This run uses the ASAP7 PDK with modified .lib files. The gates' delay, capacitance and power values were changed, so the results differ from those of the original ASAP7. The other PDK files (.lef, .gds, wire RC) are unchanged.

## src/rtl/ena_scheduler_pkg.sv

```systemverilog
// Shared types and helpers for ena_scheduler: FSM state encoding, LFSR tap
// constants per width, and the rotating first-set-bit grant and popcount helpers.
package ena_sched_pkg;

    typedef enum logic [2:0] {
        S_IDLE,
        S_PICK,
        S_FIRE,
        S_SETTLE,
        S_DONE,
        S_DEADLOCK
    } ena_sched_state_t;

    // Helpers work on a fixed maximum width; callers zero-extend narrower vectors.
    localparam int ENA_MAX_W = 64;
    localparam int IDX_W     = 6;

    localparam logic [31:0] LFSR_TAPS_8  = 32'h0000_00B8;
    localparam logic [31:0] LFSR_TAPS_16 = 32'h0000_B400;
    localparam logic [31:0] LFSR_TAPS_32 = 32'h8020_0003;

    function automatic logic [31:0] lfsr_taps(input int w);
        case (w)
            8:       return LFSR_TAPS_8;
            16:      return LFSR_TAPS_16;
            32:      return LFSR_TAPS_32;
            default: return (32'h1 << (w - 1)) | 32'h1;
        endcase
    endfunction

    // Bits above the caller's width are zero, so wrapping at ENA_MAX_W matches
    // wrapping at the caller's width.
    function automatic logic [ENA_MAX_W-1:0] rr_pick(input logic [ENA_MAX_W-1:0] cand,
                                                     input logic [IDX_W-1:0] start);
        logic [ENA_MAX_W-1:0] grant;
        logic [IDX_W-1:0]     idx;
        logic                 found;
        grant = '0;
        found = 1'b0;
        for (int k = 0; k < ENA_MAX_W; k++) begin
            idx = start + IDX_W'(k);
            if (!found && cand[idx]) begin
                grant[idx] = 1'b1;
                found      = 1'b1;
            end
        end
        return grant;
    endfunction

    function automatic logic [IDX_W:0] popcount(input logic [ENA_MAX_W-1:0] v);
        logic [IDX_W:0] c;
        c = '0;
        for (int k = 0; k < ENA_MAX_W; k++) begin
            c = c + {{IDX_W{1'b0}}, v[k]};
        end
        return c;
    endfunction

endpackage

```

## src/rtl/ena_scheduler_lfsr.sv

```systemverilog
// lfsr_prng: right-shifting Galois LFSR that steps once per cycle while adv is high.
module lfsr_prng
    import ena_sched_pkg::*;
#(
    parameter int           W    = 16,
    parameter logic [W-1:0] SEED = W'(16'hACE1)
) (
    input  logic         clk,
    input  logic         reset,
    input  logic         adv,
    output logic [W-1:0] q
);

    // Top tap bit is always set, so a non-zero state can never shift to zero.
    localparam logic [W-1:0] TAPS = W'(lfsr_taps(W));

    logic [W-1:0] q_q;
    logic [W-1:0] q_d;

    always_comb begin
        q_d = q_q;
        if (adv) begin
            q_d = q_q[0] ? ((q_q >> 1) ^ TAPS) : (q_q >> 1);
        end
    end

    always_ff @(posedge clk) begin
        if (reset) begin
            q_q <= SEED;
        end else begin
            q_q <= q_d;
        end
    end

    assign q = q_q;

endmodule

```

## src/rtl/ena_scheduler.sv

```systemverilog
// ena_scheduler: fires pseudo-randomly chosen excited signals of a clocked circuit model,
// one PICK/FIRE/SETTLE step at a time. Define ENA_SCHED_CONCURRENT_EN to allow multi-fire steps.
module ena_scheduler
    import ena_sched_pkg::*;
#(
    parameter int                N_ENA      = 8,
    parameter int                LFSR_W     = 16,
    parameter logic [LFSR_W-1:0] SEED       = 16'hACE1,
    parameter int                MAX_EVENTS = 1024,
    parameter int                CNT_W      = 16
) (
    input  logic             clk,
    input  logic             reset,
    input  logic             start,
    input  logic             stop,
    input  logic [N_ENA-1:0] excited,
    input  logic [N_ENA-1:0] mask,
    output logic [N_ENA-1:0] ena,
    output logic             busy,
    output logic             deadlock,
    output logic             done,
    output logic [CNT_W-1:0] events
);

    localparam int               SEL_W   = (N_ENA > 1) ? $clog2(N_ENA) : 1;
    localparam logic [CNT_W-1:0] MAX_CNT = CNT_W'(MAX_EVENTS);

    ena_sched_state_t     state_q, state_d;
    logic [N_ENA-1:0]     ena_q, ena_d;
    logic [CNT_W-1:0]     events_q, events_d;
    logic [LFSR_W-1:0]    lfsr_q;
    logic                 lfsr_adv;
    logic [N_ENA-1:0]     cand;
    logic [N_ENA-1:0]     grant;
    logic [ENA_MAX_W-1:0] cand_ext;
    logic [ENA_MAX_W-1:0] rr_grant_ext;
    logic [ENA_MAX_W-1:0] grant_ext;
    logic [SEL_W-1:0]     sel;
    logic [CNT_W-1:0]     inc;
    logic [CNT_W:0]       sum;
    logic                 run_complete;
    logic                 unused_bits;

    lfsr_prng #(
        .W    (LFSR_W),
        .SEED (SEED)
    ) u_lfsr (
        .clk   (clk),
        .reset (reset),
        .adv   (lfsr_adv),
        .q     (lfsr_q)
    );

    assign cand = excited & mask;

    // Rotating start index from the LFSR, folded back into range for non-power-of-two widths.
    always_comb begin
        cand_ext              = '0;
        cand_ext[N_ENA-1:0]   = cand;
        sel                   = lfsr_q[SEL_W-1:0];
        if (32'(sel) >= 32'(N_ENA)) begin
            sel = sel - SEL_W'(N_ENA);
        end
        rr_grant_ext = rr_pick(cand_ext, IDX_W'(sel));
    end

`ifdef ENA_SCHED_CONCURRENT_EN
    localparam int REP = N_ENA / LFSR_W + 1;

    logic [REP*LFSR_W-1:0] lfsr_rep;
    logic [N_ENA-1:0]      mix;

    // An empty random subset falls back to a single grant so every step fires something.
    assign lfsr_rep     = {REP{lfsr_q}};
    assign mix          = cand & lfsr_rep[N_ENA-1:0];
    assign grant        = (mix != '0) ? mix : rr_grant_ext[N_ENA-1:0];
    assign run_complete = (MAX_EVENTS != 0) && (events_q >= MAX_CNT);
    assign unused_bits  = ^{lfsr_q, rr_grant_ext, lfsr_rep};
`else
    assign grant        = rr_grant_ext[N_ENA-1:0];
    assign run_complete = (MAX_EVENTS != 0) && (events_q == MAX_CNT);
    assign unused_bits  = ^{lfsr_q, rr_grant_ext};
`endif

    always_comb begin
        grant_ext            = '0;
        grant_ext[N_ENA-1:0] = grant;
        inc                  = CNT_W'(popcount(grant_ext));
        sum                  = {1'b0, events_q} + {1'b0, inc};
    end

    always_ff @(posedge clk) begin
        if (reset) begin
            state_q <= S_IDLE;
        end else begin
            state_q <= state_d;
        end
    end

    always_comb begin
        state_d = state_q;
        case (state_q)
            S_IDLE, S_DONE, S_DEADLOCK: begin
                if (start) state_d = S_PICK;
            end
            S_PICK: begin
                if (stop)              state_d = S_IDLE;
                else if (cand == '0)   state_d = S_DEADLOCK;
                else                   state_d = S_FIRE;
            end
            S_FIRE:   state_d = S_SETTLE;
            S_SETTLE: begin
                if (stop)              state_d = S_IDLE;
                else if (run_complete) state_d = S_DONE;
                else                   state_d = S_PICK;
            end
            default:  state_d = S_IDLE;
        endcase
    end

    always_comb begin
        busy     = 1'b0;
        deadlock = 1'b0;
        done     = 1'b0;
        case (state_q)
            S_PICK, S_FIRE, S_SETTLE: busy     = 1'b1;
            S_DONE:                   done     = 1'b1;
            S_DEADLOCK:               deadlock = 1'b1;
            default: ;
        endcase
    end

    // ena_d defaults to zero, so a grant loaded in PICK is visible for the FIRE cycle only.
    always_comb begin
        ena_d    = '0;
        events_d = events_q;
        lfsr_adv = 1'b0;
        case (state_q)
            S_IDLE, S_DONE, S_DEADLOCK: begin
                if (start) events_d = '0;
            end
            S_PICK: begin
                if (!stop && (cand != '0)) begin
                    ena_d    = grant;
                    events_d = sum[CNT_W] ? '1 : sum[CNT_W-1:0];
                    lfsr_adv = 1'b1;
                end
            end
            default: ;
        endcase
    end

    always_ff @(posedge clk) begin
        if (reset) begin
            ena_q    <= '0;
            events_q <= '0;
        end else begin
            ena_q    <= ena_d;
            events_q <= events_d;
        end
    end

    assign ena    = ena_q;
    assign events = events_q;

endmodule

```

## config.mk

```make
export PLATFORM = asap7
export DESIGN_NAME = ena_scheduler
export DESIGN_NICKNAME = d
export VERILOG_FILES = /design/src/rtl/ena_scheduler_pkg.sv /design/src/rtl/ena_scheduler_lfsr.sv /design/src/rtl/ena_scheduler.sv
export SDC_FILE = /design/constraint.sdc
export NUM_CORES = 1
export LEC_CHECK = 0
export ABC_AREA = 1
export BUFFER_PORTS_ARGS = -buffer_cell BUFx4_ASAP7_75t_R
export CORE_AREA = 1 1 11.8 12
export CORNER = WC
export DETAILED_ROUTE_END_ITERATION = 7
export DIE_AREA = 0 0 12.8 13
export PLACE_DENSITY_LB_ADDON = 0.25
export SYNTH_ARGS = -nofsm -noshare
export SYNTH_HDL_FRONTEND = slang
export SYNTH_SLANG_ARGS = --single-unit
export WC_NLDM_LIB_FILES = /design/modified/asap7sc7p5t_AO_RVT_SS_nldm_211120.lib /design/modified/asap7sc7p5t_INVBUF_RVT_SS_nldm_220122.lib /design/modified/asap7sc7p5t_OA_RVT_SS_nldm_211120.lib /design/modified/asap7sc7p5t_SIMPLE_RVT_SS_nldm_211120.lib /design/modified/asap7sc7p5t_SEQ_RVT_SS_nldm_220123.lib
```

## constraint.sdc

```tcl
# times in ps, capacitances in fF
create_clock -name clk -period 5120 [get_ports clk]
set_input_delay 768 -clock clk [delete_from_list [all_inputs] [get_ports clk]]
set_output_delay 768 -clock clk [all_outputs]
set_load 0.5 [all_outputs]
```

## asap7_excerpts/config.mk

```make
# Excerpt of asap7/config.mk
# The design's config.mk overrides what is set with ?=.
export DONT_USE_CELLS          = *x1p*_ASAP7* *xp*_ASAP7*
export DONT_USE_CELLS          += SDF* ICG*
export IO_PLACER_H             ?= M4
export IO_PLACER_V             ?= M5
export MIN_ROUTING_LAYER       ?= M2
export MIN_CLK_ROUTING_LAYER   ?= M4
export MAX_ROUTING_LAYER       ?= M7
```

## asap7_excerpts/tech.lef

```lef
# Excerpt of asap7/lef/asap7_tech_1x_201209.lef
LAYER M1
  TYPE ROUTING ;
  DIRECTION VERTICAL ;
  PITCH 0.036 ;
  WIDTH 0.018 ;
END M1
LAYER M2
  TYPE ROUTING ;
  DIRECTION HORIZONTAL ;
  WIDTH 0.018 ;
  PITCH 0.045 0.036 ;
END M2
LAYER M3
  TYPE ROUTING ;
  DIRECTION VERTICAL ;
  PITCH 0.036 ;
  WIDTH 0.018 ;
END M3
LAYER M4
  TYPE ROUTING ;
  DIRECTION HORIZONTAL ;
  PITCH 0.048 ;
  WIDTH 0.024 ;
END M4
LAYER M5
  TYPE ROUTING ;
  DIRECTION VERTICAL ;
  PITCH 0.048 ;
  WIDTH 0.024 ;
END M5
LAYER M6
  TYPE ROUTING ;
  DIRECTION HORIZONTAL ;
  PITCH 0.064 ;
  WIDTH 0.032 ;
END M6
LAYER M7
  TYPE ROUTING ;
  DIRECTION VERTICAL ;
  PITCH 0.064 ;
  WIDTH 0.032 ;
  TYPE ROUTING ;
  DIRECTION VERTICAL ;
END M7
# Excerpt of asap7/lef/asap7sc7p5t_28_R_1x_220121a.lef
SITE asap7sc7p5t
  CLASS CORE ;
  SIZE 0.054 BY 0.270 ;
END asap7sc7p5t
```

## asap7_excerpts/setRC.tcl

```tcl
# Excerpt of asap7/setRC.tcl
# Resistance in kohm and capacitance in fF, per um of wire. Final timing uses extracted values instead.
set_layer_rc -layer M2 -resistance 4.62311E-02 -capacitance 1.84542E-01
set_layer_rc -layer M3 -resistance 3.63251E-02 -capacitance 1.53955E-01
set_layer_rc -layer M4 -resistance 2.03083E-02 -capacitance 1.89434E-01
set_layer_rc -layer M5 -resistance 1.93005E-02 -capacitance 1.71593E-01
set_layer_rc -layer M6 -resistance 1.18619E-02 -capacitance 1.76146E-01
set_layer_rc -layer M7 -resistance 1.25311E-02 -capacitance 1.47030E-01
set_wire_rc -signal -resistance 3.23151E-02 -capacitance 1.73323E-01
set_wire_rc -clock -resistance 5.13971E-02 -capacitance 1.44549E-01
```

## asap7_excerpts/modified/cells.lib

```liberty
/* modified .lib (not the original values) */
/* Excerpt of the modified library that the flow read. It holds, for a selection of cell families,
   the type with the most total area after synthesis of run 1. It also covers part of the worst
   setup path after layout of run 1. Delay tables are given for some arcs of that path, cut to the
   rows and columns near its slews and loads. Of an arc's conditions, only those that set its delay
   on the path are kept. Further tables are examples, with their first few index points only. Units
   and nominal conditions, the same in each file, are given once. Everything else is left out. */
/* /design/modified/asap7sc7p5t_AO_RVT_SS_nldm_211120.lib (modified) */
library (asap7sc7p5t_AO_RVT_SS_nldm_211120) {
  delay_model : table_lookup;
  capacitive_load_unit (1,ff);
  leakage_power_unit : "1pW";
  time_unit : "1ps";
  voltage_unit : "1V";
  input_threshold_pct_fall : 50;
  input_threshold_pct_rise : 50;
  nom_voltage : 0.63;
  output_threshold_pct_fall : 50;
  output_threshold_pct_rise : 50;
  slew_lower_threshold_pct_fall : 10;
  slew_lower_threshold_pct_rise : 10;
  slew_upper_threshold_pct_fall : 90;
  slew_upper_threshold_pct_rise : 90;
  lu_table_template (delay_template_7x7_x1) {
    variable_1 : input_net_transition;
    variable_2 : total_output_net_capacitance;
  }
  power_lut_template (power_template_7x7_x1) {
    variable_1 : input_transition_time;
    variable_2 : total_output_net_capacitance;
  }
  cell (AOI21x1_ASAP7_75t_R) {
    area : 0.11664;
    leakage_power () {
      value : 976.736;
    }
    pin (Y) {
      direction : output;
      function : "(!A1 * !B) + (!A2 * !B)";
      max_capacitance : 23.04;
      timing () {
        related_pin : "B";
        timing_sense : negative_unate;
        timing_type : combinational;
        when : "(A1 * !A2)";
        cell_fall (delay_template_7x7_x1) {
          index_1 ("40, 80, 160");
          index_2 ("2.88, 5.76, 11.52");
          values ( \
            "38.6093, 52.6729, 79.4225", \
            "53.0757, 71.2123, 99.1525", \
            "72.9096, 98.3935, 135.692" \
          );
        }
      }
      internal_power () {
        related_pin : "B";
        when : "(!A1 * !A2)";
        rise_power (power_template_7x7_x1) {
          index_1 ("5, 10, 20");
          index_2 ("0.36, 0.72, 1.44");
          values ( \
            "0.274893, 0.278259, 0.281534", \
            "0.270156, 0.271941, 0.276574", \
            "0.264688, 0.266446, 0.268493" \
          );
        }
      }
    }
    pin (A1) {
      direction : input;
      capacitance : 0.926505;
    }
    pin (A2) {
      direction : input;
      capacitance : 0.796817;
    }
    pin (B) {
      direction : input;
      capacitance : 0.959715;
    }
  }
}
/* /design/modified/asap7sc7p5t_INVBUF_RVT_SS_nldm_220122.lib (modified) */
library (asap7sc7p5t_INVBUF_RVT_SS_nldm_211120) {
  lu_table_template (delay_template_7x7_x1) {
    variable_1 : input_net_transition;
    variable_2 : total_output_net_capacitance;
  }
  cell (BUFx2_ASAP7_75t_R) {
    area : 0.0729;
    leakage_power () {
      value : 1056.1;
    }
    pin (Y) {
      direction : output;
      function : "A";
      max_capacitance : 92.16;
    }
    pin (A) {
      direction : input;
      capacitance : 0.450785;
    }
  }
  cell (BUFx4_ASAP7_75t_R) {
    area : 0.10206;
    pin (Y) {
      direction : output;
      function : "A";
      max_capacitance : 184.32;
      timing () {
        related_pin : "A";
        timing_sense : positive_unate;
        timing_type : combinational;
        cell_rise (delay_template_7x7_x1) {
          index_1 ("5, 10");
          index_2 ("2.88, 5.76");
          values ( \
            "58.3123, 68.6828", \
            "61.323, 71.7494" \
          );
        }
      }
    }
    pin (A) {
      direction : input;
      capacitance : 0.455133;
    }
  }
  cell (INVx1_ASAP7_75t_R) {
    area : 0.04374;
    leakage_power () {
      value : 594.013;
    }
    pin (Y) {
      direction : output;
      function : "!A";
      max_capacitance : 46.08;
      timing () {
        related_pin : "A";
        timing_sense : negative_unate;
        timing_type : combinational;
        cell_fall (delay_template_7x7_x1) {
          index_1 ("40, 80, 160, 320");
          index_2 ("1.44, 2.88");
          values ( \
            "24.4748, 33.2012", \
            "33.5451, 45.7889", \
            "45.6246, 62.4961", \
            "61.8799, 85.585" \
          );
        }
      }
    }
    pin (A) {
      direction : input;
      capacitance : 0.636643;
    }
  }
}
/* /design/modified/asap7sc7p5t_OA_RVT_SS_nldm_211120.lib (modified) */
library (asap7sc7p5t_OA_RVT_SS_nldm_211120) {
  lu_table_template (delay_template_7x7_x1) {
    variable_1 : input_net_transition;
    variable_2 : total_output_net_capacitance;
  }
  cell (OA21x2_ASAP7_75t_R) {
    area : 0.10206;
    pin (Y) {
      direction : output;
      function : "(A1 * B) + (A2 * B)";
      max_capacitance : 92.16;
      timing () {
        related_pin : "A1";
        timing_sense : positive_unate;
        timing_type : combinational;
        cell_rise (delay_template_7x7_x1) {
          index_1 ("40, 80");
          index_2 ("1.44, 2.88");
          values ( \
            "59.2454, 67.4277", \
            "74.003, 82.3442" \
          );
        }
      }
    }
    pin (A1) {
      direction : input;
      capacitance : 0.451444;
    }
    pin (A2) {
      direction : input;
      capacitance : 0.477773;
    }
    pin (B) {
      direction : input;
      capacitance : 0.467815;
    }
  }
  cell (OAI21x1_ASAP7_75t_R) {
    area : 0.11664;
    leakage_power () {
      value : 1030.97;
    }
    pin (Y) {
      direction : output;
      function : "(!A1 * !A2) + (!B)";
      max_capacitance : 46.08;
    }
    pin (A1) {
      direction : input;
      capacitance : 0.904851;
    }
    pin (A2) {
      direction : input;
      capacitance : 0.769443;
    }
    pin (B) {
      direction : input;
      capacitance : 1.02745;
    }
  }
}
/* /design/modified/asap7sc7p5t_SIMPLE_RVT_SS_nldm_211120.lib (modified) */
library (asap7sc7p5t_SIMPLE_RVT_SS_nldm_211120) {
  lu_table_template (delay_template_7x7_x1) {
    variable_1 : input_net_transition;
    variable_2 : total_output_net_capacitance;
  }
  power_lut_template (power_template_7x7_x1) {
    variable_1 : input_transition_time;
    variable_2 : total_output_net_capacitance;
  }
  cell (AND2x2_ASAP7_75t_R) {
    area : 0.08748;
    leakage_power () {
      value : 1422.83;
    }
    pin (Y) {
      direction : output;
      function : "(A * B)";
      max_capacitance : 92.16;
    }
    pin (A) {
      direction : input;
      capacitance : 0.447496;
    }
    pin (B) {
      direction : input;
      capacitance : 0.490388;
    }
  }
  cell (AND3x1_ASAP7_75t_R) {
    area : 0.08748;
    pin (Y) {
      direction : output;
      function : "(A * B * C)";
      max_capacitance : 46.08;
      timing () {
        related_pin : "A";
        timing_sense : positive_unate;
        timing_type : combinational;
        cell_rise (delay_template_7x7_x1) {
          index_1 ("20, 40, 80");
          index_2 ("0.72, 1.44, 2.88, 5.76, 11.52");
          values ( \
            "49.4833, 57.4663, 71.3867, 97.1921, 147.537", \
            "57.4533, 65.4111, 79.3205, 105.124, 155.502", \
            "69.7056, 77.8811, 92.1891, 118.145, 168.588" \
          );
        }
      }
    }
    pin (A) {
      direction : input;
      capacitance : 0.548668;
    }
    pin (B) {
      direction : input;
      capacitance : 0.511133;
    }
    pin (C) {
      direction : input;
      capacitance : 0.510343;
    }
  }
  cell (FAx1_ASAP7_75t_R) {
    area : 0.20412;
    leakage_power () {
      value : 1149.63;
    }
    pin (CON) {
      direction : output;
      function : "(!A * !B) + (!A * !CI) + (!B * !CI)";
      max_capacitance : 46.08;
      timing () {
        related_pin : "A";
        timing_sense : negative_unate;
        timing_type : combinational;
        when : "(B * !CI)";
        cell_rise (delay_template_7x7_x1) {
          index_1 ("40, 80, 160");
          index_2 ("1.44, 2.88");
          values ( \
            "81.8519, 113.081", \
            "98.3806, 130.097", \
            "121.833, 160.335" \
          );
        }
      }
    }
    pin (SN) {
      direction : output;
      function : "(A * B * !CI) + (A * !B * CI) + (!A * B * CI) + (!A * !B * !CI)";
      max_capacitance : 46.08;
    }
    pin (A) {
      direction : input;
      capacitance : 2.03452;
    }
    pin (B) {
      direction : input;
      capacitance : 2.22612;
    }
    pin (CI) {
      direction : input;
      capacitance : 1.68928;
    }
  }
  cell (NAND2x1_ASAP7_75t_R) {
    area : 0.08748;
    leakage_power () {
      value : 418.159;
    }
    pin (Y) {
      direction : output;
      function : "(!A) + (!B)";
      max_capacitance : 46.08;
      internal_power () {
        related_pin : "B";
        rise_power (power_template_7x7_x1) {
          index_1 ("5, 10, 20");
          index_2 ("0.72, 1.44");
          values ( \
            "0.142447, 0.146903", \
            "0.136597, 0.142176", \
            "0.132054, 0.135063" \
          );
        }
      }
    }
    pin (A) {
      direction : input;
      capacitance : 1.12838;
    }
    pin (B) {
      direction : input;
      capacitance : 1.12782;
    }
  }
  cell (NAND3x1_ASAP7_75t_R) {
    area : 0.16038;
    pin (Y) {
      direction : output;
      function : "(!A) + (!B) + (!C)";
      max_capacitance : 46.08;
      timing () {
        related_pin : "A";
        timing_sense : negative_unate;
        timing_type : combinational;
        cell_rise (delay_template_7x7_x1) {
          index_1 ("40, 80, 160");
          index_2 ("0.72, 1.44, 2.88");
          values ( \
            "31.8379, 39.2188, 51.3691", \
            "42.4301, 52.4514, 68.5914", \
            "57.6916, 70.9261, 93.0792" \
          );
        }
      }
    }
    pin (A) {
      direction : input;
      capacitance : 1.47047;
    }
    pin (B) {
      direction : input;
      capacitance : 1.42875;
    }
    pin (C) {
      direction : input;
      capacitance : 1.36552;
    }
  }
  cell (NOR2x1_ASAP7_75t_R) {
    area : 0.08748;
    leakage_power () {
      value : 581.588;
    }
    pin (Y) {
      direction : output;
      function : "(!A * !B)";
      max_capacitance : 46.08;
      timing () {
        related_pin : "B";
        timing_sense : negative_unate;
        timing_type : combinational;
        cell_fall (delay_template_7x7_x1) {
          index_1 ("80, 160");
          index_2 ("0.72, 1.44, 2.88");
          values ( \
            "49.6511, 62.6928, 82.5471", \
            "68.4209, 86.21, 114.188" \
          );
        }
      }
    }
    pin (A) {
      direction : input;
      capacitance : 1.15645;
    }
    pin (B) {
      direction : input;
      capacitance : 1.17545;
    }
  }
  cell (OR3x1_ASAP7_75t_R) {
    area : 0.08748;
    leakage_power () {
      value : 684.992;
    }
    pin (Y) {
      direction : output;
      function : "(A) + (B) + (C)";
      max_capacitance : 46.08;
      timing () {
        related_pin : "A";
        timing_sense : positive_unate;
        timing_type : combinational;
        cell_fall (delay_template_7x7_x1) {
          index_1 ("20, 40, 80, 160");
          index_2 ("5.76, 11.52");
          values ( \
            "121.651, 169.156", \
            "130.799, 178.339", \
            "147.818, 195.357", \
            "170.616, 219.147" \
          );
        }
      }
    }
    pin (A) {
      direction : input;
      capacitance : 0.587622;
    }
    pin (B) {
      direction : input;
      capacitance : 0.546666;
    }
    pin (C) {
      direction : input;
      capacitance : 0.547224;
    }
  }
  cell (XOR2x2_ASAP7_75t_R) {
    area : 0.16038;
    leakage_power () {
      value : 2501.56;
    }
    pin (Y) {
      direction : output;
      function : "(A * !B) + (!A * B)";
      max_capacitance : 92.16;
      timing () {
        related_pin : "A";
        timing_sense : positive_unate;
        timing_type : combinational;
        when : "!B";
        cell_rise (delay_template_7x7_x1) {
          index_1 ("5, 10");
          index_2 ("1.44, 2.88, 5.76");
          values ( \
            "51.5106, 61.0315, 77.436", \
            "53.7819, 63.2825, 79.6754" \
          );
        }
      }
    }
    pin (A) {
      direction : input;
      capacitance : 0.881145;
    }
    pin (B) {
      direction : input;
      capacitance : 0.937202;
    }
  }
}
/* /design/modified/asap7sc7p5t_SEQ_RVT_SS_nldm_220123.lib (modified) */
library (asap7sc7p5t_SEQ_RVT_SS_nldm_220123) {
  lu_table_template (delay_template_7x7) {
    variable_1 : input_net_transition;
    variable_2 : total_output_net_capacitance;
  }
  power_lut_template (passive_power_template_7x1) {
    variable_1 : input_transition_time;
  }
  cell (DFFHQNx1_ASAP7_75t_R) {
    area : 0.2916;
    leakage_power () {
      value : 1668.57;
    }
    pin (QN) {
      direction : output;
      function : "IQN";
      max_capacitance : 46.08;
      timing () {
        related_pin : "CLK";
        timing_sense : non_unate;
        timing_type : rising_edge;
        cell_rise (delay_template_7x7) {
          index_1 ("5, 10");
          index_2 ("0.72, 1.44");
          values ( \
            "68.2046, 75.7694", \
            "69.9935, 77.5531" \
          );
        }
      }
    }
    pin (CLK) {
      direction : input;
      capacitance : 0.366243;
      internal_power () {
        when : "(!D * !QN)";
        fall_power (passive_power_template_7x1) {
          index_1 ("5, 10");
          values ( \
            "0.713057, 0.709734" \
          );
        }
      }
    }
    pin (D) {
      direction : input;
      capacitance : 0.430275;
    }
    ff (IQN,IQNN) {
      clocked_on : "CLK";
      next_state : "!D";
    }
  }
}
```

# results with the modified .lib
# [Use of the excerpt's cells after synthesis of run 1]
[synth_cells_by_type] cell_type="DFFHQNx1" n=43 area_um2=12.539
[synth_cells_by_type] cell_type="AOI21x1" n=51 area_um2=5.949
[synth_cells_by_type] cell_type="NAND2x1" n=57 area_um2=4.986
[synth_cells_by_type] cell_type="INVx1" n=89 area_um2=3.893
[synth_cells_by_type] cell_type="OAI21x1" n=31 area_um2=3.616
[synth_cells_by_type] cell_type="AND2x2" n=25 area_um2=2.187
[synth_cells_by_type] cell_type="AND3x1" n=25 area_um2=2.187
[synth_cells_by_type] cell_type="NAND3x1" n=11 area_um2=1.764
[synth_cells_by_type] cell_type="NOR2x1" n=19 area_um2=1.662
[synth_cells_by_type] cell_type="OA21x2" n=16 area_um2=1.633
[synth_cells_by_type] cell_type="BUFx2" n=17 area_um2=1.239
[synth_cells_by_type] cell_type="FAx1" n=5 area_um2=1.021
[synth_cells_by_type] cell_type="XOR2x2" n=6 area_um2=0.962
[synth_cells_by_type] cell_type="OR3x1" n=8 area_um2=0.700
[synth_cells_by_type] cell_type="types not in the excerpt (27)" n=115 area_um2=14.361
[synth_cells_by_type] cell_type="all cells" n=518 area_um2=58.699

# [Slew, load and delay along the final worst setup path of run 1]
# Loads are pin plus wire capacitance. Wire resistance can move a delay away from a plain table lookup.
[layout_path_start] kind="in2reg" port_arrival_ps=768.0
[layout_path_arcs] cell_type="BUFx4" pins="A -> Y" edge_in_out="rise -> rise" input_wire_delay_ps=0.0 input_slew_ps=0.1 load_fF=2.19 cell_delay_ps=52.9
[layout_path_arcs] cell_type="NAND2x1" pins="A -> Y" edge_in_out="rise -> fall" input_wire_delay_ps=0.1 input_slew_ps=31.8 load_fF=2.40 cell_delay_ps=31.5
[layout_path_arcs] cell_type="AND2x2" pins="B -> Y" edge_in_out="fall -> fall" input_wire_delay_ps=0.2 input_slew_ps=38.7 load_fF=0.86 cell_delay_ps=52.5
[layout_path_arcs] cell_type="OAI21x1" pins="A2 -> Y" edge_in_out="fall -> rise" input_wire_delay_ps=0.1 input_slew_ps=26.2 load_fF=2.67 cell_delay_ps=46.7
[layout_path_arcs] cell_type="NAND2x1" pins="B -> Y" edge_in_out="rise -> fall" input_wire_delay_ps=0.4 input_slew_ps=90.8 load_fF=1.51 cell_delay_ps=39.0
[layout_path_arcs] cell_type="AOI21x1" pins="A2 -> Y" edge_in_out="fall -> rise" input_wire_delay_ps=0.1 input_slew_ps=45.3 load_fF=3.78 cell_delay_ps=57.0
[layout_path_arcs] cell_type="AOI21x1" pins="B -> Y" edge_in_out="rise -> fall" input_wire_delay_ps=0.3 input_slew_ps=116.8 load_fF=3.73 cell_delay_ps=68.5
[layout_path_arcs] cell_type="NAND3x1" pins="A -> Y" edge_in_out="fall -> rise" input_wire_delay_ps=0.2 input_slew_ps=83.7 load_fF=2.11 cell_delay_ps=60.8
[layout_path_arcs] cell_type="AOI211x1" pins="B -> Y" edge_in_out="rise -> fall" input_wire_delay_ps=0.2 input_slew_ps=71.1 load_fF=3.41 cell_delay_ps=61.7
[layout_path_arcs] cell_type="NAND3x1" pins="A -> Y" edge_in_out="fall -> rise" input_wire_delay_ps=0.3 input_slew_ps=143.5 load_fF=2.45 cell_delay_ps=81.7
[layout_path_arcs] cell_type="AOI211x1" pins="B -> Y" edge_in_out="rise -> fall" input_wire_delay_ps=0.1 input_slew_ps=93.0 load_fF=6.43 cell_delay_ps=91.9
[layout_path_arcs] cell_type="NAND3x2" pins="A -> Y" edge_in_out="fall -> rise" input_wire_delay_ps=0.7 input_slew_ps=190.1 load_fF=4.13 cell_delay_ps=87.0
[layout_path_arcs] cell_type="[... 12 more ...]"
[layout_path_arcs] cell_type="FAx1" pins="CI -> CON" edge_in_out="fall -> rise" input_wire_delay_ps=0.1 input_slew_ps=150.3 load_fF=1.71 cell_delay_ps=135.2
[layout_path_arcs] cell_type="INVx1" pins="A -> Y" edge_in_out="rise -> fall" input_wire_delay_ps=0.1 input_slew_ps=184.4 load_fF=2.61 cell_delay_ps=62.6
[layout_path_arcs] cell_type="FAx1" pins="A -> CON" edge_in_out="fall -> rise" input_wire_delay_ps=0.2 input_slew_ps=71.4 load_fF=1.74 cell_delay_ps=101.5
[layout_path_arcs] cell_type="AND3x1" pins="C -> Y" edge_in_out="rise -> rise" input_wire_delay_ps=0.1 input_slew_ps=172.4 load_fF=1.90 cell_delay_ps=91.8
[layout_path_arcs] cell_type="OA21x2" pins="A1 -> Y" edge_in_out="rise -> rise" input_wire_delay_ps=0.1 input_slew_ps=53.7 load_fF=2.70 cell_delay_ps=71.4
[layout_path_arcs] cell_type="AND3x1" pins="A -> Y" edge_in_out="rise -> rise" input_wire_delay_ps=0.3 input_slew_ps=41.1 load_fF=2.23 cell_delay_ps=73.4
[layout_path_arcs] cell_type="AND3x1" pins="A -> Y" edge_in_out="rise -> rise" input_wire_delay_ps=0.1 input_slew_ps=57.6 load_fF=4.47 cell_delay_ps=99.1
[layout_path_arcs] cell_type="INVx1" pins="A -> Y" edge_in_out="rise -> fall" input_wire_delay_ps=0.4 input_slew_ps=101.5 load_fF=1.95 cell_delay_ps=41.5
[layout_path_arcs] cell_type="OR3x1" pins="A -> Y" edge_in_out="fall -> fall" input_wire_delay_ps=0.1 input_slew_ps=46.0 load_fF=7.79 cell_delay_ps=149.7
[layout_path_arcs] cell_type="INVx2" pins="A -> Y" edge_in_out="fall -> rise" input_wire_delay_ps=0.5 input_slew_ps=152.3 load_fF=5.79 cell_delay_ps=66.7
[layout_path_arcs] cell_type="NOR2x1" pins="B -> Y" edge_in_out="rise -> fall" input_wire_delay_ps=0.6 input_slew_ps=84.3 load_fF=1.05 cell_delay_ps=56.6
[layout_path_arcs] cell_type="OAI22x1" pins="A1 -> Y" edge_in_out="fall -> rise" input_wire_delay_ps=0.1 input_slew_ps=95.3 load_fF=0.71 cell_delay_ps=42.2
[layout_path_end] arrival_time_ps=3391.3 required_ps=5233.2 slack_ps=1841.9

# results with the modified .lib
==> reports/results.ini, run 1 <==
[status]
outcome = completed

[yosys]
adder_and_majority_gate_portion_of_the_synthesized_area_pct = 1.74
synth_ff_type = DFFHQNx1_ASAP7_75t_R
synthesis.area_um2 = 58.7
synth_seq_cells = 43
synth_compound_gate_area_share_pct = 35.9
synth_top_cell_by_area = DFFHQNx1_ASAP7_75t_R
synth_largest_type_area_fraction_pct = 21.4
asyncSetResetFlopFracSynth_pct = 0
proportion_of_synthesized_chip_area_in_sequential_cells_pct = 21.4
main_combinational_cell_family_by_area_after_synthesis = compound AO/OA/AOI/OAI gates
synth-warning-count = 1
synth-simple-area-share_pct = 27.7
share_of_the_synthesized_netlist_area_taken_by_xor_and_xnor_gates_pct = 1.91
postSynthCellCount = 518
yosysUniqueCellTypes = 41
top_cells_by_area_in_the_synthesized_netlist = DFFHQNx1_ASAP7_75t_R, AOI21x1_ASAP7_75t_R, NAND2x1_ASAP7_75t_R, INVx1_ASAP7_75t_R, OAI21x1_ASAP7_75t_R
syn-num-nets = 543
avgSynthCellArea_um2 = 0.113

[min_path]
hold-path-endpoint = u_lfsr.q[5]
hold_depth = 1
holdCritStartpoint = u_lfsr.q[6]
hold_path_class = reg -> reg

[power_and_ir_drop]
vdd.ir_drop.worst_mv = 0.270
totalPowerFinal_uw = 30.7
powerDensity_mw_per_mm2 = 477
static-leakage-power_nw = 471

[routing]
wl_per_cell_um = 1.76
viasPerCell = 6.98
drc = 0
routed_wirelength_mm = 1.11
drt_pre_antenna_iters = 5
m2_length_um = 434
detailroute.wirelength.m4_um = 95
vias = 4398
detailroute.wirelength.m3_um = 549
detail_route.iter0.violations = 93
detail-route-antenna-nets = 0

[clock_tree]
clk-insertion-delay-late_ps = 147
clk_transition_reported_paths_ps = 60
post_cts.resized_instances = 0
cts_hold_buffers = 0
cts_inserted_buffers = 5
cts_setup_buffers = 0
tritoncts_num_sinks = 43
tritoncts = built
clock_tree.root_cell = BUFx4_ASAP7_75t_R
cts_buffer_depth = 2
clock_tree.htree_level_count = 2

[global_routing]
track_usage_pct = 8.30
overflow_left_after_global_routing = 0
grt_start_max_net_pins = 24
first_pass_grt_wire_length_mm = 1.85
number_of_global_route_vias_before_repair = 4228

[setup_path]
register_to_register_setup_slack_ps = 2100
count_of_buffering_cells_on_the_critical_path_with_inverters_included = 7
rr_worst_depth = 34
path_common_cell = FAx1_ASAP7_75t_R
worst_r2r_endpoint = events[0]
cell_with_the_largest_stage_delay_on_the_worst_path = FAx1_ASAP7_75t_R
timing.critical_path.max_delay_family = simple AND/OR/NAND/NOR gates
critical-path-max-stage-delay_ps = 220
setup.worst_path.end_class = register
worstReg2RegStart = u_lfsr.q[0]
timing.critical_path.from_type = primary input
worstPathArrival_ps = 3391
cp_data_required_time_ps = 5233
path_class = in -> reg
crit_fanout = 8

[layout]
storage_cell_area_um2 = 12.6
fill_cells = 637
proportion_of_layout_cells_with_a_drive_suffix_above_1_pct = 22.4
areaGrowthSynthToFinish_pct = 9.61
antennaDiodeCount = 0
multiInputGateArea_um2 = 39.5
nets = 574

[timing]
max_slew_margin_pct = 26.8
timing_worst_slew_pin_value_ps = 234
rsz_0062_raised_after_global_routing = false
post-route-min-period_ps = 3278
setup_tns_final_ps = 0
final.setup_skew_ps = 8.84
achievable-frequency_mhz = 305
maxSlewViolCount = 0
timing.final.crit_share_pct = 64.0
hold_violations = 0
worst_hold_slack_ps = 72.4
final-setup-viol-count = 0

[die]
die-height_um = 13
fp.dieW_um = 12.8
floorplan.die_area_um2 = 166
std_cell_rows = 40
initial_util_pct = 50.6
top_level_ports = 47
core_region_area_um2 = 116

[place]
hpwl_um = 907
place_congestion = 0.577
placement.io_buffers = 46

[job]
max-cap-violations = 0

[worst register-to-register path: cells and delay by family (launching register included)]
family          cells  stage delay (ps)
simple gates       12              953
fa+ha+maj           5              803
buf+inv             9              639
compound gates      8              463
flops               1              133
[cell usage after synthesis (3+ instances only)]
master,instances
INVx1_ASAP7_75t_R,89
NAND2x1_ASAP7_75t_R,57
AOI21x1_ASAP7_75t_R,51
DFFHQNx1_ASAP7_75t_R,43
AO21x1_ASAP7_75t_R,35
OAI21x1_ASAP7_75t_R,31
AND2x2_ASAP7_75t_R,25
AND3x1_ASAP7_75t_R,25
NOR2x1_ASAP7_75t_R,19
BUFx2_ASAP7_75t_R,17
OA21x2_ASAP7_75t_R,16
AOI211x1_ASAP7_75t_R,13
NAND3x1_ASAP7_75t_R,11
OAI22x1_ASAP7_75t_R,8
OR3x1_ASAP7_75t_R,8
AND4x1_ASAP7_75t_R,6
AO221x1_ASAP7_75t_R,6
XOR2x2_ASAP7_75t_R,6
AO22x1_ASAP7_75t_R,5
AO32x1_ASAP7_75t_R,5
FAx1_ASAP7_75t_R,5
BUFx6f_ASAP7_75t_R,4
AOI221x1_ASAP7_75t_R,3
NAND2x2_ASAP7_75t_R,3
OR4x1_ASAP7_75t_R,3
[cell usage in the layout, fill, tap and decap left out, drive strengths merged]
cell,instances
AO32,5
XNOR2,1
OA21,16
AO221,6
AO21,36
OR5,2
DFFHQN,43
BUF,56
AOI211,13
FA,5
NAND3,12
AOI221,3
AO22,5
AND3,26
AND2,27
AOI21,51
OR2,1
OR4,3
OR3,8
NOR2,21
NAND2,60
OAI22,8
INV,94
AOI22,2
OAI21,31
AND4,6
AND5,1
OA211,2
XOR2,6
[state kept, by name, summed over array words and instances (netlist names)]
register  flops
u_lfsr.q     16
ena           8
events       16
state_q       3
[how the worst max path moves through the flow]
stage / to / startpoint / slack, ps / cells after the start
final: events[0] / excited[0] / 1842 / 33
after global routing: events[0] / mask[2] / 1721 / 33
after CTS: events[0] / excited[2] / 1858 / 33
after detailed placement: events[0] / excited[2] / 1714 / 33
after global placement: events[0] / excited[0] / 1799 / 33
after floorplan: events[2] / excited[2] / 2012 / 33
[where the power goes]
group	total, mW	leakage, nW	switching (mW)	internal [mW]
Sequential	0.0135	62.0	0.000411	0.0131
Combinational	0.0114	401	0.00603	0.00496
Clock	0.00579	8.42	0.00221	0.00357
Total	0.0307	471	0.00866	0.0216
[cell families (layout without fill, tap and decap cells)]
family / Yosys count / count (layout)
flops: 43 / 43
fa+ha+maj: 5 / 5
simple gates: 167 / 167
compound gates: 178 / 178
xor+xnor: 7 / 7
buf+inv: 118 / 150
[final cells by class]
| class | count | share of cell area, % |
|---|---|---|
| repair buffers | 49 | 7.70 |
| well taps | 80 | 3.63 |
| clock inverters | 1 | 0.113 |
| multi-input cells | 357 | 61.3 |
| clock buffers | 7 | 1.22 |
| flip-flops and latches | 43 | 19.5 |
| inverters | 93 | 6.50 |
[per-stage QoR]
stage	cells	area [um^2]	worst slack (ps)	utilization (%)
5_1_grt	630	64.3	1721	55.4
3_5_place_dp	622	63.5	1714	54.7
6_report	630	64.3	1842	55.4
4_1_cts	630	64.3	1858	55.4
3_3_place_gp	622	63.5	1799	54.7
2_1_floorplan	518	58.7	2012	-
[metal layers]
metal  global-route usage [%]  part of all wire, %
M5                       1.68                  2.7
M6                          0                    0
M4                       1.89                  8.6
M2                       18.9                   39
M7                          0                    0
M3                       17.6                   49
Note: power is estimated with default switching activity, not from simulation.
==> run 2, diff against run 1 <==
- clock period: 5120 -> 2910 ps (I/O delays scaled with it)
# results with the modified .lib
==> run 2 against run 1 <==
- first-iteration DRC count decreased by 12%
- worst hold slack got worse by 0.69 ps
- worst setup slack got worse by 1700 ps
- global-route usage decreased by 0.063 points
- core utilization increased by 0.36 points
- combinational power increased by 78%
- register-to-register slack got worse by 1900 ps
- highest routed layer unchanged
- sequential share of layout area decreased by 0.10 points
- non-clock buffer count increased by 6
- clock skew about the same
- die area unchanged
- wire length decreased by 1.1%
==> reports/results.ini, run 2 (synthesis results as in run 1) <==
[die]
die-height_um = 13  ; unchanged
floorplan.die_area_um2 = 166  ; unchanged
std_cell_rows = 40  ; unchanged
fp.dieW_um = 12.8  ; unchanged
initial_util_pct = 50.6  ; unchanged
core_region_area_um2 = 116  ; unchanged
top_level_ports = 47  ; unchanged

[timing]
timing_worst_slew_pin_value_ps = 216  ; was 234 ps
hold_violations = 0  ; unchanged
max_slew_margin_pct = 32.4  ; was 26.8%
post-route-min-period_ps = 2770
timing.final.crit_share_pct = 95.2
maxSlewViolCount = 0  ; unchanged
setup_tns_final_ps = 0  ; unchanged
achievable-frequency_mhz = 361
final.setup_skew_ps = 8.80  ; was 8.84 ps
final-setup-viol-count = 0  ; unchanged
worst_hold_slack_ps = 71.8  ; was 72.4 ps

[layout]
layout_commonest_cell = INVx1_ASAP7_75t_R  ; unchanged
post-route-util_pct = 55.8  ; was 55.4%
layout.cell_area.non_filler_um2 = 64.8  ; was 64.3 um^2
nets = 580  ; was 574
commonest_cells_after_routing_fill_and_taps_aside = INVx1_ASAP7_75t_R, NAND2x1_ASAP7_75t_R, AOI21x1_ASAP7_75t_R, BUFx4_ASAP7_75t_R, DFFHQNx1_ASAP7_75t_R  ; unchanged
proportion_of_layout_cells_with_a_drive_suffix_above_1_pct = 23.4  ; was 22.4%
areaGrowthSynthToFinish_pct = 10.3  ; was 9.61%
antennaDiodeCount = 0  ; unchanged

[routing]
m2_length_um = 420  ; was 434 um
detail_route.iter0.violations = 82  ; was 93
drt_pre_antenna_iters = 4  ; was 5
vias = 4430  ; was 4398
routed_wirelength_mm = 1.10  ; was 1.11 mm
viasPerCell = 6.97  ; was 6.98
detail-route-antenna-nets = 0  ; unchanged
detailroute.wirelength.m4_um = 100  ; was 95 um
wl_per_cell_um = 1.73  ; was 1.76 um
drc = 0  ; unchanged
detailroute.wirelength.m3_um = 551  ; was 549 um

[job]
max-cap-violations = 0  ; unchanged

[setup_path]
worst_r2r_endpoint = events[2]  ; was events[0]
crit_fanout = 7  ; was 8
critical-path-max-stage-delay_ps = 230  ; was 220 ps
register_to_register_setup_slack_ps = 165  ; was 2100 ps
path_class = in -> reg  ; unchanged
setup.worst_path.end_class = register  ; unchanged
cell_with_the_largest_stage_delay_on_the_worst_path = FAx1_ASAP7_75t_R  ; unchanged
worstReg2RegStart = u_lfsr.q[0]  ; unchanged
timing.critical_path.from_type = primary input  ; unchanged
worstPathArrival_ps = 2894  ; was 3391 ps
cp_data_required_time_ps = 3034  ; was 5233 ps
rr_worst_depth = 33  ; was 34

[power_and_ir_drop]
vdd.ir_drop.worst_mv = 0.443  ; was 0.270 mV
static-leakage-power_nw = 479  ; was 471 nW
powerDensity_mw_per_mm2 = 814  ; was 477 mW/mm^2
totalPowerFinal_uw = 52.7  ; was 30.7 uW

[place]
place_congestion = 0.573  ; was 0.577
placement.io_buffers = 46  ; unchanged
hpwl_um = 910  ; was 907 um
placement.cell_area_um2 = 63.8  ; was 63.5 um^2

[clock_tree]
cts_hold_buffers = 0  ; unchanged
cts_buffer_depth = 2  ; unchanged
clk-insertion-delay-late_ps = 148  ; was 147 ps
clock_tree.htree_level_count = 2  ; unchanged
tritoncts_num_sinks = 43  ; unchanged
tritoncts = built  ; unchanged
cts_inserted_buffers = 5  ; unchanged
clk_transition_reported_paths_ps = 64  ; was 60 ps
clock_tree.root_cell = BUFx4_ASAP7_75t_R  ; unchanged

[global_routing]
first_pass_grt_wire_length_mm = 1.84  ; was 1.85 mm
track_usage_pct = 8.24  ; was 8.30%
overflow_left_after_global_routing = 0  ; unchanged
number_of_global_route_vias_before_repair = 4188  ; was 4228
grt_start_max_net_pins = 22  ; was 24

[status]
outcome = completed  ; unchanged

[min_path]
hold_path_class = reg -> reg  ; unchanged
hold_depth = 1  ; unchanged
hold-path-endpoint = u_lfsr.q[6]  ; was u_lfsr.q[5]
holdCritStartpoint = u_lfsr.q[7]  ; was u_lfsr.q[6]

## run 2: cell types whose count changed in the layout (fill, tap and decap cells not counted)
| cell | previous run | this run |
|---|---|---|
| BUFx10_ASAP7_75t_R | 1 | 0 |
| BUFx2_ASAP7_75t_R | 1 | 0 |
| BUFx3_ASAP7_75t_R | 3 | 9 |
| DFFHQNx1_ASAP7_75t_R | 42 | 41 |
| DFFHQNx2_ASAP7_75t_R | 1 | 2 |
| INVx3_ASAP7_75t_R | 2 | 3 |
| INVx4_ASAP7_75t_R | 0 | 1 |
## run 2: worst max-delay path by stage
stage                    start   endpoint  slack (ps)
finish              excited[2]  events[2]         140
global route           mask[0]  events[0]          -3
CTS                 excited[0]  events[2]         119
detailed placement  excited[0]  events[2]         -31
global placement    excited[0]  events[2]          33
floorplan           excited[2]  events[2]         133
## run 2: metal layers
metal  global-route usage [%]  part of all wire [%]
M2                       18.9                    38
M3                       17.5                    50
M4                       1.87                   9.1
M5                       1.43                   2.3
M6                          0                     0
M7                          0                     0
## run 2: area by class of cell
class,instances,area (um^2)
Clock buffer,5,0.510
Clock inverter,3,0.233
Fill cell,640,51.3
Inverter,93,4.18
Multi-Input combinational cell,357,39.5
Sequential cell,43,12.6
Tap cell,80,2.33
Timing Repair Buffer,55,5.48
## run 2: power breakdown
group | internal [mW] | switching (mW)
clock network | 0.00444 | 0.00420
logic | 0.00921 | 0.0106
registers | 0.0230 | 0.000765
total | 0.0366 | 0.0156
## run 2: timing repair
action,in CTS,in global routing
gates resized for setup,0,1
endpoints found under the setup margin,0,7
endpoints found under the hold margin,0,0
setup buffers,0,2
## run 2: worst max-delay path: cells and delay by family
family                     cells  cell delay (ps)
buffers and inverters          7              332
and+or+nand+nor               11              742
adders and majority gates      5              779
AOI/OAI and AO/OA             11              598
## run 2: metrics by stage
step	instances	worst slack, ps
floorplan	518	133
global placement	626	32.6
detailed placement	626	-31.2
CTS	634	119
global route	636	-2.66
finish	636	140
==> run 3, diff against run 2 <==
- CORE_AREA: 1 1 11.8 12 -> 1 1 9.8 14.4
- DIE_AREA: 0 0 12.8 13 -> 0 0 10.8 15.4
# results with the modified .lib
==> run 3 against run 2 <==
- critical path type unchanged
- critical path depth is 2 lower
- first-iteration DRC count up 51%
- sequential share of layout area is 0.13 points lower
- non-clock buffer count down 1
- worst setup slack lost 18 ps
- total power increased by 0.98%
==> reports/results.ini, run 3 (synthesis results as in run 1) <==
[setup_path]
setup.worst_path.end_class = register  ; unchanged
critical-path-max-stage-delay_ps = 237  ; was 230 ps
worstPathArrival_ps = 2907  ; was 2894 ps
cp_data_required_time_ps = 3030  ; was 3034 ps
cell_with_the_largest_stage_delay_on_the_worst_path = FAx1_ASAP7_75t_R  ; unchanged
crit_fanout = 7  ; unchanged
register_to_register_setup_slack_ps = 151  ; was 165 ps
startpoint = excited[2]  ; unchanged
worstReg2RegStart = u_lfsr.q[0]  ; unchanged
path_class = in -> reg  ; unchanged
path_common_cell = FAx1_ASAP7_75t_R
timing.critical_path.from_type = primary input  ; unchanged

[place]
numPlacedInstances = 644  ; was 626
placement.setup.worst_slack_ps = -48.6  ; was -31.2 ps
place_congestion = 0.596  ; was 0.573
placement.io_buffers = 46  ; unchanged
hpwl_um = 945  ; was 910 um

[timing]
post-route-min-period_ps = 2788  ; was 2770 ps
final-setup-viol-count = 0  ; unchanged
timing_worst_slew_pin_value_ps = 222  ; was 216 ps
max_slew_margin_pct = 30.7  ; was 32.4%
hold_violations = 0  ; unchanged
post-route-worst-setup-slack_ps = 122  ; was 140 ps
achievable-frequency_mhz = 359  ; was 361 MHz
final.setup_skew_ps = 12.1  ; was 8.80 ps
rsz_0062_raised_after_global_routing = false
timing.final.crit_share_pct = 95.8  ; was 95.2%
setup_tns_final_ps = 0  ; unchanged
maxSlewViolCount = 0  ; unchanged

[layout]
final-instance-count-excl-fill = 653  ; was 636
proportion_of_layout_cells_with_a_drive_suffix_above_1_pct = 23.6  ; was 23.4%
fill_cells = 636  ; was 640
commonest_cells_after_routing_fill_and_taps_aside = INVx1_ASAP7_75t_R, NAND2x1_ASAP7_75t_R, AOI21x1_ASAP7_75t_R, BUFx4_ASAP7_75t_R, DFFHQNx1_ASAP7_75t_R  ; unchanged
nets = 579  ; was 580
antennaDiodeCount = 0  ; unchanged
post-route-util_pct = 56.4  ; was 55.8%
areaGrowthSynthToFinish_pct = 11.2  ; was 10.3%
storage_cell_area_um2 = 12.6  ; about the same
multiInputGateArea_um2 = 39.5  ; about the same
layout_commonest_cell = INVx1_ASAP7_75t_R  ; unchanged

[routing]
detailroute.wirelength.m3_um = 639  ; was 551 um
vias = 4366  ; was 4430
m2_length_um = 380  ; was 420 um
detailroute.wirelength.m4_um = 70  ; was 100 um
detail_route.iter0.violations = 124  ; was 82
routed_wirelength_mm = 1.12  ; was 1.10 mm
viasPerCell = 6.69  ; was 6.97
detail-route-antenna-nets = 0  ; unchanged
drc = 0  ; unchanged
wl_per_cell_um = 1.72  ; was 1.73 um
drt_pre_antenna_iters = 4  ; unchanged

[clock_tree]
clock_tree.htree_level_count = 2  ; unchanged
clock_tree.root_cell = BUFx4_ASAP7_75t_R  ; unchanged
cts_buffer_depth = 2  ; unchanged
clk_transition_reported_paths_ps = 69  ; was 64 ps
cts_hold_buffers = 0  ; unchanged
tritoncts = built  ; unchanged
tritoncts_num_sinks = 43  ; unchanged
cts_inserted_buffers = 5  ; unchanged
clk-insertion-delay-late_ps = 152  ; was 148 ps

[power_and_ir_drop]
powerDensity_mw_per_mm2 = 816  ; was 814 mW/mm^2
vdd.ir_drop.worst_mv = 0.375  ; was 0.443 mV
static-leakage-power_nw = 480  ; was 479 nW
totalPowerFinal_uw = 53.2  ; was 52.7 uW

[global_routing]
grt_start_max_net_pins = 22  ; unchanged
first_pass_grt_wire_length_mm = 1.91  ; was 1.84 mm
overflow_left_after_global_routing = 0  ; unchanged
number_of_global_route_vias_before_repair = 4296  ; was 4188
track_usage_pct = 8.53  ; was 8.24%

[job]
max-cap-violations = 0  ; unchanged

[min_path]
holdCritStartpoint = u_lfsr.q[4]  ; was u_lfsr.q[7]
hold_path_class = reg -> reg  ; unchanged

[die]
fp.dieW_um = 10.8  ; was 12.8 um
top_level_ports = 47  ; unchanged
initial_util_pct = 50.7  ; was 50.6%
floorplan.die_area_um2 = 166  ; about the same
std_cell_rows = 49  ; was 40
core_region_area_um2 = 116  ; about the same
die-height_um = 15.4  ; was 13 um

[status]
outcome = completed  ; unchanged

-- run 3: changes by cell type in the layout (fill, tap and decap cells not counted) --
cell                  delta
INVx3_ASAP7_75t_R        -2
BUFx3_ASAP7_75t_R        -1
DFFHQNx1_ASAP7_75t_R     -1
DFFHQNx2_ASAP7_75t_R     +1
INVx4_ASAP7_75t_R        +1
INVx5_ASAP7_75t_R        +1
OR3x1_ASAP7_75t_R        -1
OR3x2_ASAP7_75t_R        +1
-- run 3: repair_timing --
| action | CTS | global route |
|---|---|---|
| setup buffers | 0 | 1 |
| resized for setup | 0 | 3 |
| endpoints found under the setup margin | 0 | 7 |
-- run 3: critical path: cells and delay by family --
family | cells | cell delay (ps)
adder cells (fa/ha/maj) | 5 | 773
AND/OR/NAND/NOR | 12 | 782
buffers and inverters | 6 | 295
AO/OA/AOI/OAI | 9 | 615
-- run 3: layout make-up --
type                            instances  share of cell area [%]
Clock buffer                            5                   0.782
Tap cell                               98                    4.38
Clock inverter                          3                   0.424
Multi-Input combinational cell        357                    60.5
Inverter                               93                    6.41
Sequential cell                        43                    19.3
Timing Repair Buffer                   54                    8.26
-- run 3: worst paths after layout --
| kind | endpoint | cells past startpoint |
|---|---|---|
| min | u_lfsr.q[4] | 1 |
| max reg2reg | events[0] | 33 |
| max | events[0] | 32 |
| min reg2reg | u_lfsr.q[4] | 1 |
-- run 3: report_power, final --
group / internal (mW) / total [mW] / switching [mW]
clock: 0.00459 / 0.00908 / 0.00449
sequential: 0.0230 / 0.0239 / 0.000844
combinational: 0.00922 / 0.0202 / 0.0106
total: 0.0368 / 0.0532 / 0.0159
-- run 3: per-layer routing --
metal	global-route usage, %	part of all wire [%]
M2	17.2	34
M3	19.4	57
M4	2.27	6.2
M5	1.94	2.9
M6	0	0
M7	0	0
-- run 3: through the flow --
step / area [um^2] / hold slack, ps
floorplan: 58.7 / 76.8
global placement: 64.4 / 78.4
detailed placement: 64.4 / 79.6
CTS: 65.1 / 78.8
global route: 65.3 / 79.7
finish: 65.3 / 78.4
